--- config.mk ---
export PLATFORM = ihp-sg13g2
export DESIGN_NAME = clk_divider
export DESIGN_NICKNAME = d
export VERILOG_FILES = /design/src/rtl/clk_divider.sv
export SDC_FILE = /design/constraint.sdc
export NUM_CORES = 1
export LEC_CHECK = 0
export ABC_AREA = 0
export BUFFER_PORTS_ARGS = -buffer_cell sg13g2_buf_2
export CAP_MARGIN = 20
export CORE_ASPECT_RATIO = 0.8
export CORE_MARGIN = 24
export CORE_UTILIZATION = 50
export CTS_CLUSTER_DIAMETER = 50
export CTS_CLUSTER_SIZE = 7
export DETAILED_ROUTE_END_ITERATION = 12
export PLACE_DENSITY = 0.64
export SYNTH_ARGS = -nofsm -noshare
export SYNTH_HDL_FRONTEND = slang
export SYNTH_SLANG_ARGS = --single-unit
--- constraint.sdc ---
create_clock -name clk -period 5.39 [get_ports clk]
set_input_delay 0 -clock clk [delete_from_list [all_inputs] [get_ports clk]]
set_output_delay 0 -clock clk [all_outputs]
set_load 0.05 [all_outputs]
--- src/rtl/clk_divider.sv ---
// clk_divider: programmable square-wave generator in the clk domain.
// The half-period N = floor(CLK_FREQ_HZ / (2*speed)), clamped to at least 1,
// is computed by a multi-cycle restoring divider whenever speed changes.
// Optional build macro: CLKDIV_ROUND_EN selects round-to-nearest
// (N = floor((CLK_FREQ_HZ + speed) / (2*speed)), 33-bit dividend, 33 iterations).
module clk_divider #(
  parameter logic [31:0] CLK_FREQ_HZ = 32'd50_000_000
) (
  input  logic        clk,
  input  logic        rst,
  input  logic [19:0] speed,
  output logic        outClk_d
);

`ifdef CLKDIV_ROUND_EN
  localparam int DVD_W = 33;
`else
  localparam int DVD_W = 32;
`endif
  localparam int ITER_W = 6;
  localparam logic [ITER_W-1:0] LAST_ITER = ITER_W'(DVD_W - 1);

  typedef enum logic [1:0] {S_IDLE, S_DIV, S_LOAD} state_t;

  state_t            r_state;
  state_t            w_state_nxt;
  logic [19:0]       r_spd_q;
  logic              r_busy;
  logic [31:0]       r_lim_q;
  logic              r_lim_vld;
  logic [31:0]       r_cnt;

  logic [ITER_W-1:0] r_iter;
  logic [DVD_W-1:0]  r_dvd;
  logic [DVD_W-1:0]  r_quo;
  logic [20:0]       r_rem;

  logic              w_spd_zero;
  logic              w_spd_chg;
  logic              w_start;
  logic              w_step;
  logic              w_load;
  logic [DVD_W-1:0]  w_dividend;
  logic [20:0]       w_divisor;
  logic [21:0]       w_rem_sh;
  logic              w_qbit;
  logic [20:0]       w_rem_nxt;

  // Half-period clamp: a zero quotient (speed above CLK_FREQ_HZ/2) becomes 1;
  // the widened rounding quotient saturates to 32 bits.
  function automatic logic [31:0] f_clamp_n(input logic [DVD_W-1:0] q);
    if (q == '0) return 32'd1;
`ifdef CLKDIV_ROUND_EN
    if (q[DVD_W-1]) return 32'hFFFF_FFFF;
`endif
    return q[31:0];
  endfunction

  assign w_spd_zero = (speed == 20'd0);
  assign w_spd_chg  = (speed != r_spd_q);

`ifdef CLKDIV_ROUND_EN
  assign w_dividend = {1'b0, CLK_FREQ_HZ} + {13'd0, speed};
`else
  assign w_dividend = CLK_FREQ_HZ;
`endif

  // One restoring step: the partial remainder is 22 bits during the compare,
  // but the kept remainder is always below the 21-bit divisor.
  assign w_divisor = {r_spd_q, 1'b0};
  assign w_rem_sh  = {r_rem, r_dvd[DVD_W-1]};
  assign w_qbit    = (w_rem_sh >= {1'b0, w_divisor});
  assign w_rem_nxt = w_qbit ? (w_rem_sh[20:0] - w_divisor) : w_rem_sh[20:0];

  // Controller next state: disable and speed changes pre-empt any state.
  always_comb begin
    w_state_nxt = r_state;
    w_start     = 1'b0;
    w_step      = 1'b0;
    w_load      = 1'b0;
    if (w_spd_zero) begin
      w_state_nxt = S_IDLE;
    end else if (w_spd_chg) begin
      w_start     = 1'b1;
      w_state_nxt = S_DIV;
    end else begin
      w_step = r_busy;
      case (r_state)
        S_DIV:   if (r_iter == LAST_ITER) w_state_nxt = S_LOAD;
        S_LOAD: begin
          w_load      = 1'b1;
          w_state_nxt = S_IDLE;
        end
        default: ;
      endcase
    end
  end

  // Control state, active limit and output counter; the old limit keeps
  // running while a division is in flight.
  always_ff @(posedge clk) begin
    if (rst) begin
      r_state   <= S_IDLE;
      r_spd_q   <= '0;
      r_busy    <= 1'b0;
      r_lim_q   <= '0;
      r_lim_vld <= 1'b0;
      r_cnt     <= '0;
      outClk_d  <= 1'b0;
    end else begin
      r_state <= w_state_nxt;
      r_busy  <= (w_state_nxt == S_DIV);
      if (w_spd_zero) begin
        r_spd_q   <= '0;
        r_lim_vld <= 1'b0;
        r_cnt     <= '0;
        outClk_d  <= 1'b0;
      end else begin
        if (w_start) r_spd_q <= speed;
        if (w_load) begin
          r_lim_q   <= f_clamp_n(r_quo);
          r_lim_vld <= 1'b1;
          r_cnt     <= '0;
        end else if (r_lim_vld) begin
          if (r_cnt == r_lim_q - 32'd1) begin
            r_cnt    <= '0;
            outClk_d <= ~outClk_d;
          end else begin
            r_cnt <= r_cnt + 32'd1;
          end
        end
      end
    end
  end

  // Divider datapath: seeded on a start, one quotient bit per DIV cycle.
  always_ff @(posedge clk) begin
    if (w_start) begin
      r_dvd  <= w_dividend;
      r_quo  <= '0;
      r_rem  <= '0;
      r_iter <= '0;
    end else if (w_step) begin
      r_dvd  <= {r_dvd[DVD_W-2:0], 1'b0};
      r_quo  <= {r_quo[DVD_W-2:0], w_qbit};
      r_rem  <= w_rem_nxt;
      r_iter <= r_iter + ITER_W'(1);
    end
  end

endmodule

# ---- Yosys cells after proc, flatten, opt, wreduce, memory -nomap -nowiden
# Index checks and enable logic that the tools add are counted.
dict set report totals {
  mem_bits_ro 0
  out_inout_bits 1
  ram_bits 0
  word_cells 50
  latch_bits 0
  regBits 173
  memories 0
  input_bits 22
}
dict set report classes {
  n_shift 0
  n_reduce_logical 6
  addsub 4
  eq_ne 6
  n_bitwise 3
  div 0
  n_mul 0
  magnitude_cmp 1
  mux 19
}
# op n
set op_table {}
lappend op_table {{2-to-1 mux 32 bit} 3}
lappend op_table {{adder 32 x 1 -> 32 bit, second input constant} 1}
lappend op_table {{== test 32 bit} 1}
lappend op_table {{zero test 32 bit} 1}
lappend op_table {{subtractor 32 x 1 -> 32 bit, second input constant} 1}
lappend op_table {{>= comparator 22 x 21 -> 1 bit} 1}
lappend op_table {{2-to-1 mux 21 bit} 1}
lappend op_table {{subtractor 21 bit} 1}
lappend op_table {{zero test 20 bit} 1}
lappend op_table {{!= test 20 bit} 1}
lappend op_table {{2-to-1 mux 1 bit} 11}
lappend op_table {{adder 6 x 1 -> 6 bit, second input constant} 1}
lappend op_table {{== test 6 x 5 -> 1 bit, second input constant} 1}
lappend op_table {{2-to-1 mux 2 bit} 3}
lappend op_table {{== test 2 x 1 -> 1 bit, second input constant} 2}
lappend op_table {{case mux 2 bit (2 select lines)} 1}
lappend op_table {{NOT 1 bit} 3}
lappend op_table {{AND reduction 3 bit} 1}
lappend op_table {{OR reduction 3 bit} 1}
lappend op_table {{== test 2 bit, second input constant} 1}
lappend op_table {{AND reduction 2 bit} 1}
lappend op_table {{OR reduction 2 bit} 1}

# ---- Depth between registers and ports, before layout
# Gate-level depths: netlist of run 1.
dict set report depth {
  ltp_word 8
  mapped_depth 16
  ltp_nobuf 11
}

# ---- Least setup slack after synthesis of run 1
# OpenSTA, ideal clock, no wires.
dict set report synth_timing {
  path_kind {reg-to-reg}
  start {register r_lim_vld}
  end {register r_cnt[26]}
  synth_period_minus_slack_ps 2236
  setup_time_ps 120
  stages_incl_launch_ff 17
  arrival_time_ps 2116
  setup_slack_ps 3154
  required_time_ps 5270
  cell_sequence {dfrbpq_1 -> buf_8 -> and4_2 -> and3_2 -> and3_1 -> buf_4 -> and4_2 -> and3_1 -> buf_4 -> and4_1 -> buf_8 -> and4_1 -> and2_2 -> buf_8 -> nand4_1 -> xor2_1 -> nor2_2}
}
# item line_no
set synth_rtl {}
lappend synth_rtl {{start: declaration} 30} ;# logic r_lim_vld;
lappend synth_rtl {{start signal: assignment} 107} ;# r_lim_vld <= 1'b0;
lappend synth_rtl {{start signal: assignment} 115} ;# r_lim_vld <= 1'b0;
lappend synth_rtl {{start signal: assignment} 122} ;# r_lim_vld <= 1'b1;
lappend synth_rtl {{end signal: assignment} 129} ;# r_cnt <= r_cnt + 32'd1;
lappend synth_rtl {{end: declaration} 31} ;# logic [31:0] r_cnt;

# ---- Worst setup path in the final report of run 1
dict set report layout_timing {
  start {register r_lim_q[0]}
  end {register r_cnt[2]}
}
dict set report layout_between {
  elab_chain_len 3
}
# item line_no
set layout_rtl {}
lappend layout_rtl {{start: declaration} 29} ;# logic [31:0] r_lim_q;
lappend layout_rtl {{start signal: assignment} 121} ;# r_lim_q <= f_clamp_n(r_quo);
lappend layout_rtl {{subtractor 32 x 1 -> 32 bit} 125} ;# if (r_cnt == r_lim_q - 32'd1) begin
lappend layout_rtl {{== test 32 bit} 125}
lappend layout_rtl {{2-to-1 mux 32 bit} 125}
# Every way passes these cells.
# A chain may end at the register's enable or synchronous reset.

==> results by group, run 1 <==
GRT
  • GRT Metal3 Usage: 11.70%
  • Initial antenna violation count: 0
  • Vias in the first global route: 7767
  • GR Overflow Total: 0
  • Metal2 usage in global routing: 16.11%
  • Pin count of the biggest net entering global routing: 17
  • Top Usage Layer GRT: Metal2
  • Metal4 Use GR: 0%
  • Gr usage total: 6.838%
  • First-pass GRT wire length: 45.85 mm

Synthesis
  • Synth top area share: 48.34%
  • Syn Std Cell Area: 17530 um^2
  • Post-synthesis simple-gate area fraction: 23.05%
  • Register area share after synthesis: 48.34%
  • FF+latch count, synth: 173
  • Synth unique cells: 36
  • Post-synthesis mux area share: 0.7244%
  • Compound-Gate Fraction of Synth Area: 10.77%
  • Most used DFF post-synth: dfrbpq_1
  • Largest family of logic cells by synthesized area: simple AND/OR/NAND/NOR gates
  • Post-synth top area cell: dfrbpq_1
  • Ys Warns: 1
  • Post-Syn Instances: 1115
  • Syn_area_per_cell: 15.72 um^2
  • Post-synthesis xor/xnor area fraction: 10.68%
  • Synth area leaders: dfrbpq_1, nand2_1, xnor2_1

Drt
  • Vias/cell: 5.503
  • First-pass DRT Iterations: 4
  • DR DRC count: 0
  • Initial DRC Count: 295
  • Remaining antenna violation count after routing: 0
  • Routed via count: 7489
  • Drt wl/cell: 20.35 um
  • Final wirelength: 27.70 mm

Floorplan
  • Number of I/O pins: 23
  • Die area: 55460 um^2
  • Initial Util: 51.54%
  • Core Footprint: 34020 um^2
  • Die W: 257.4 um
  • Die H: 215.5 um
  • N_taps: 0
  • Num rows: 43

STA
  • Setup Viol. Count Final: 0
  • Period utilisation layout: 53.55%
  • Max-slew headroom: 84.23%
  • Fin crit period: 2886 ps
  • Final slew viol count: 0
  • Worst-case hold slack: 144.4 ps
  • RSZ-0062 raised after global routing: no
  • Tightest Pin Transition: 395.4 ps
  • Final Hold Viols: 0
  • Clock Skew: 4.821 ps
  • FMAX: 0.3465 GHz
  • Max-fanout violation count: 1
  • Fin Setup TNS: 0 ps

Clocking
  • Cts hold-fix bufs: 21
  • Post_cts resized: 0
  • CTS tree: built
  • Worst-skew pair later-pin latency: 370 ps
  • Clock Sinks: 173
  • Setup bufs post-CTS: 0
  • Root Driver: buf_8
  • Total CTS buffers: 49
  • Clock edge transition at the registers on the reported setup and hold paths: 30 ps
  • Worst-case clock buffer depth: 3
  • CTS H-tree depth: 5

Power
  • Int Pwr: 0.002652 W
  • Pleak: 951.7 nW
  • Switching portion of total power: 14.97%
  • Worst VDD drop: 0.003685 V
  • Clock power share: 41.8%
  • Seq pwr share: 55.8%
  • Power, Total: 0.003120 W
  • Power Density: 152.1 nW/um^2
  • Comb power frac: 2.4%
  • Sw power: 0.0004670 W

Critical path
  • Worst EP arrival: 3130 ps
  • Critical path required time: 5640 ps
  • Critical Path Start Type: register
  • FF-to-FF path depth: 13
  • Worst Setup End Kind: register
  • Kind of critical path: reg -> reg
  • Largest fanout on the critical path: 8
  • Reg2Reg Setup Slack: 2500 ps

Placement
  • PortBufs: 22
  • Dpl hpwl: 20.74 mm
  • Routability cong.: 0.4491
  • Dpl cell area: 18590 um^2

Worst hold path
  • Worst hold path cell count: 3
  • Hold WC Path Type: in -> reg

Status
  • Outcome: finished, violations left
  • Failing checks: fanout limit

Layout
  • Post-Layout Inst Area: 20510 um^2
  • Fin util: 60.29%
  • Area Growth Syn to Fin: 16.97%
  • Antenna cells: 0
  • Share of cells above drive strength 1: 6.025%
  • Commonest non-fill, non-tap cells in the layout: nand2_1, dfrbpq_1, tiehi
  • Most common cell after layout, fill and taps aside: nand2_1
  • Layout Nets: 1372

Job
  • Max cap viols: 0
## final cells by class
class | instances | area (um^2)
Clock buffer | 49 | 1504
Clock inverter | 13 | 70.76
Fill cell | 1777 | 13510
Inverter | 57 | 310.3
Multi-Input combinational cell | 795 | 7929
Sequential cell | 173 | 8475
Tie cell | 173 | 1256
Timing Repair Buffer | 101 | 963.4
## state kept, by name (all words and copies together), names as in the netlist
register,cells
outClk_d,1
r_busy,1
r_cnt,32
r_dvd,25
r_iter,6
r_lim_q,32
r_lim_vld,1
r_quo,32
r_rem,21
r_spd_q,20
r_state,2
## cells by family (layout without fill, tap and decap cells)
| group | count (synthesis) | in the layout |
|---|---|---|
| flops | 173 | 173 |
| buf+inv | 146 | 220 |
| simple gates | 462 | 462 |
| other cells | 1 | 173 |
| xor+xnor | 129 | 129 |
| mux | 7 | 7 |
| compound gates | 197 | 197 |
## metrics by stage
step           instances  worst slack [ps]
2_1_floorplan       1287              3154
3_3_place_gp        1278              2590
3_5_place_dp        1278              2463
4_1_cts             1361              2447
5_1_grt             1361              2149
6_report            1361              2504
## path summary, 6_finish.rpt
path / start / to
max: r_lim_q[0] / r_cnt[2]
min: rst / r_lim_q[22]
max reg2reg: r_lim_q[0] / r_cnt[2]
min reg2reg: r_dvd[7] / r_dvd[8]
## Yosys cell counts (9+ instances only)
library cell	n
a21o_1	9
a21oi_1	102
a221oi_1	9
a22oi_1	11
and2_1	25
buf_1	66
buf_2	12
dfrbpq_1	173
inv_1	57
nand2_1	179
nand2b_1	15
nand3_1	30
nand4_1	24
nor2_1	66
nor2b_1	26
nor3_1	22
nor4_1	29
o21ai_1	66
xnor2_1	66
xor2_1	63
## power by group through the flow
stage	Clock [W]	Combinational [W]	Sequential, W
final	0.00130	0.0000754	0.00174
after global routing	0.00139	0.0000853	0.00174
after CTS	0.00133	0.0000734	0.00174
after detailed placement	0	0.0000637	0.00175
after global placement	0	0.0000631	0.00175
after floorplan	0	0.0000511	0.00175
## metal layers
| layer | routed length (um) | part of all wire [%] |
|---|---|---|
| Metal2 | 14730 | 53 |
| Metal5 | 37 | 0.13 |
| Metal3 | 12660 | 46 |
| Metal4 | 274 | 0.99 |
## critical path: stages, from the launching register on
cell      delay, ps
dfrbpq_1        220
nor4_2          230
and4_1          300
nand4_1         360
or2_1           240
xnor2_1         110
mux2_1          130
a221oi_1        160
nand4_1         150
nand3_1         220
buf_1           210
buf_1           170
buf_1           190
nor2_1           70
No activity file was read; power rests on OpenSTA's default activity.
==> inputs of run 2 (changes only) <==
==> constraint.sdc (replaced) <==
create_clock -name clk -period 2.9 [get_ports clk]
set_input_delay 0 -clock clk [delete_from_list [all_inputs] [get_ports clk]]
set_output_delay 0 -clock clk [all_outputs]
set_load 0.05 [all_outputs]
==> run 2 against run 1 <==
The flow still finishes with violations (fanout limit). Flip-flop and latch count is the same. Sequential power grew 86%. Cell area rose by 0.33%. Combinational power rose by 88%. Non-clock buffer count grew 9. Critical path type unchanged. Wire length increased by 3.0%. Count of clock-buffer cells in the layout unchanged. Largest power group unchanged.
==> results by group, run 2 (same netlist as run 1, synthesis figures left out) <==
Status
  • Outcome: finished, violations left
  • Failing checks: fanout limit

Placement
  • Routability cong.: 0.4407 (-1.9%)
  • PortBufs: 22 (unchanged)
  • Post-place setup slack: 315.9 ps (-2147 ps)
  • Dpl cells: 1287 (+0.70%)
  • Dpl hpwl: 21.32 mm (+2.8%)

Drt
  • Metal3 routed WL: 13.28 mm (+4.9%)
  • First-pass DRT Iterations: 5 (+1)
  • Drt wl/cell: 20.82 um (+2.3%)
  • WL Metal2: 14.84 mm (+0.78%)
  • Metal4 WL post-DR: 396 um (+45%)
  • Final wirelength: 28.53 mm (+3.0%)
  • Vias/cell: 5.477 (-0.46%)
  • Initial DRC Count: 344 (+17%)
  • Remaining antenna violation count after routing: 0 (unchanged)
  • Routed via count: 7504 (+0.20%)
  • DR DRC count: 0 (unchanged)

STA
  • Final slew viol count: 0 (unchanged)
  • Period utilisation layout: 89.08% (+36 points)
  • Fin Setup TNS: 0 ps (unchanged)
  • FMAX: 0.3871 GHz (+12%)
  • Tightest Pin Transition: 374.3 ps (-21.16 ps)
  • Clock Skew: 8.857 ps (+4.035 ps)
  • Max-fanout violation count: 1 (unchanged)
  • Post-route setup slack: 316.7 ps (-2187 ps)
  • RSZ-0062 raised after global routing: no
  • Max-slew headroom: 85.07% (+0.84 points)
  • Fin crit period: 2583 ps (-303.0 ps)
  • Final Hold Viols: 0 (unchanged)
  • Setup Viol. Count Final: 0 (unchanged)

GRT
  • Vias in the first global route: 7908 (+1.8%)
  • Initial antenna violation count: 0 (unchanged)
  • GR Overflow Total: 0 (unchanged)
  • Pin count of the biggest net entering global routing: 17 (unchanged)
  • Gr usage total: 7.089% (+0.25 points)
  • First-pass GRT wire length: 46.99 mm (+2.5%)

Clocking
  • CTS H-tree depth: 5 (unchanged)
  • Total CTS buffers: 49 (unchanged)
  • CTS tree: built
  • Root Driver: buf_8
  • Worst-case clock buffer depth: 3 (unchanged)
  • Clock Sinks: 173 (unchanged)
  • Worst-skew pair later-pin latency: 370 ps (about the same)
  • Clock edge transition at the registers on the reported setup and hold paths: 30 ps (about the same)

Critical path
  • Worst Setup End Kind: register
  • R2R Path Start: r_lim_q[0]
  • FF-to-FF End: r_cnt[24]
  • Critical path required time: 3150 ps (-2490 ps)
  • FF-to-FF path depth: 12 (-1)
  • Kind of critical path: reg -> reg
  • Critical Path Start Type: register
  • Largest fanout on the critical path: 8 (unchanged)
  • Worst EP arrival: 2830 ps (-300 ps)
  • Reg2Reg Setup Slack: 320 ps (-2190 ps)
  • Critical Path End: r_cnt[24]
  • Critical Path Source: r_lim_q[0]

Layout
  • Top flop regs: r_cnt (32), r_lim_q (32), r_quo (32)
  • Commonest non-fill, non-tap cells in the layout: nand2_1, dfrbpq_1, tiehi
  • Non-Filler Instances: 1370 (+0.66%)
  • Antenna cells: 0 (unchanged)
  • Most common cell after layout, fill and taps aside: nand2_1
  • Share of cells above drive strength 1: 6.058% (+0.033 points)
  • Layout Nets: 1381 (+0.66%)
  • Area Growth Syn to Fin: 17.35%

Power
  • Power Density: 282.6 nW/um^2 (+86%)
  • Worst VDD drop: 0.006614 V (+79%)
  • Pleak: 938.1 nW (-1.4%)

Floorplan
  • N_taps: 0 (unchanged)
  • Core Footprint: 34020 um^2 (unchanged)
  • Die W: 257.4 um (unchanged)
  • Initial Util: 51.54% (unchanged)
  • Num rows: 43 (unchanged)
  • Die area: 55460 um^2 (unchanged)
  • Die H: 215.5 um (unchanged)
  • Number of I/O pins: 23 (unchanged)

Job
  • Max cap viols: 0 (unchanged)

Worst hold path
  • Hold WC Path Type: in -> reg
  • Worst hold path cell count: 3 (unchanged)
run 2: cell count changes in the layout (fill, tap and decap cells not counted), sizes merged:
cell | before | now
buf | 129 | 138
run 2: area by class of cell:
class                      count  area [um^2]
multi-input combinational    795         7929
clock inverter                13        70.76
tie                          173         1256
inverter                      57        310.3
clock buffer                  49         1504
timing repair buffer         110         1031
sequential                   173         8475
fill                        1810        13440
run 2: worst min-delay path by stage:
stage / to / startpoint / slack, ps
floorplan: r_spd_q[10] / speed[10] / 90
global placement: r_spd_q[10] / speed[10] / 170
detailed placement: r_spd_q[17] / speed[17] / 170
CTS: r_spd_q[9] / speed[9] / 140
global route: r_spd_q[9] / speed[9] / 140
finish: r_spd_q[9] / speed[9] / 170
run 2: report_power, final:
part / switching [W] / internal, W
clock: 0.000789 / 0.00165
sequential: 0.0000133 / 0.00322
combinational: 0.0000826 / 0.0000593
run 2: metal layers:
metal	part of all wire [%]	vias to the layer above	GRT usage [%]
Metal1	-	4181	-
Metal2	52	3246	16.62
Metal3	47	75	12.20
Metal4	1.4	2	0
Metal5	0.056	-	0
run 2: what timing repair did:
| action | CTS | global route |
|---|---|---|
| setup buffers | 0 | 0 |
| hold buffers | 21 | 0 |
| hold endpoints to repair | 26 | 0 |
| resized for setup | 0 | 0 |
run 2: per-stage QoR:
step                utilization, %  total power (W)  area, um^2  hold slack (ps)
finish                       60.49         0.005815       20580            172.6
global placement             54.83         0.003381       18650            171.7
CTS                          60.49         0.005841       20580            142.0
floorplan                        -         0.003348       18780            86.54
global route                 60.49         0.005972       20580            136.9
detailed placement           54.85         0.003381       18660            170.4
run 2: worst max-delay path, cell delays in order, from the launching register on:
cell      delay, ps
dfrbpq_1        220
nor4_2          200
and4_1          310
nand4_1         350
or2_1           230
xnor2_1         110
mux2_1          120
a221oi_1        160
nand4_1         190
nand3_1         190
buf_1           140
buf_1           170
nor2_1           80
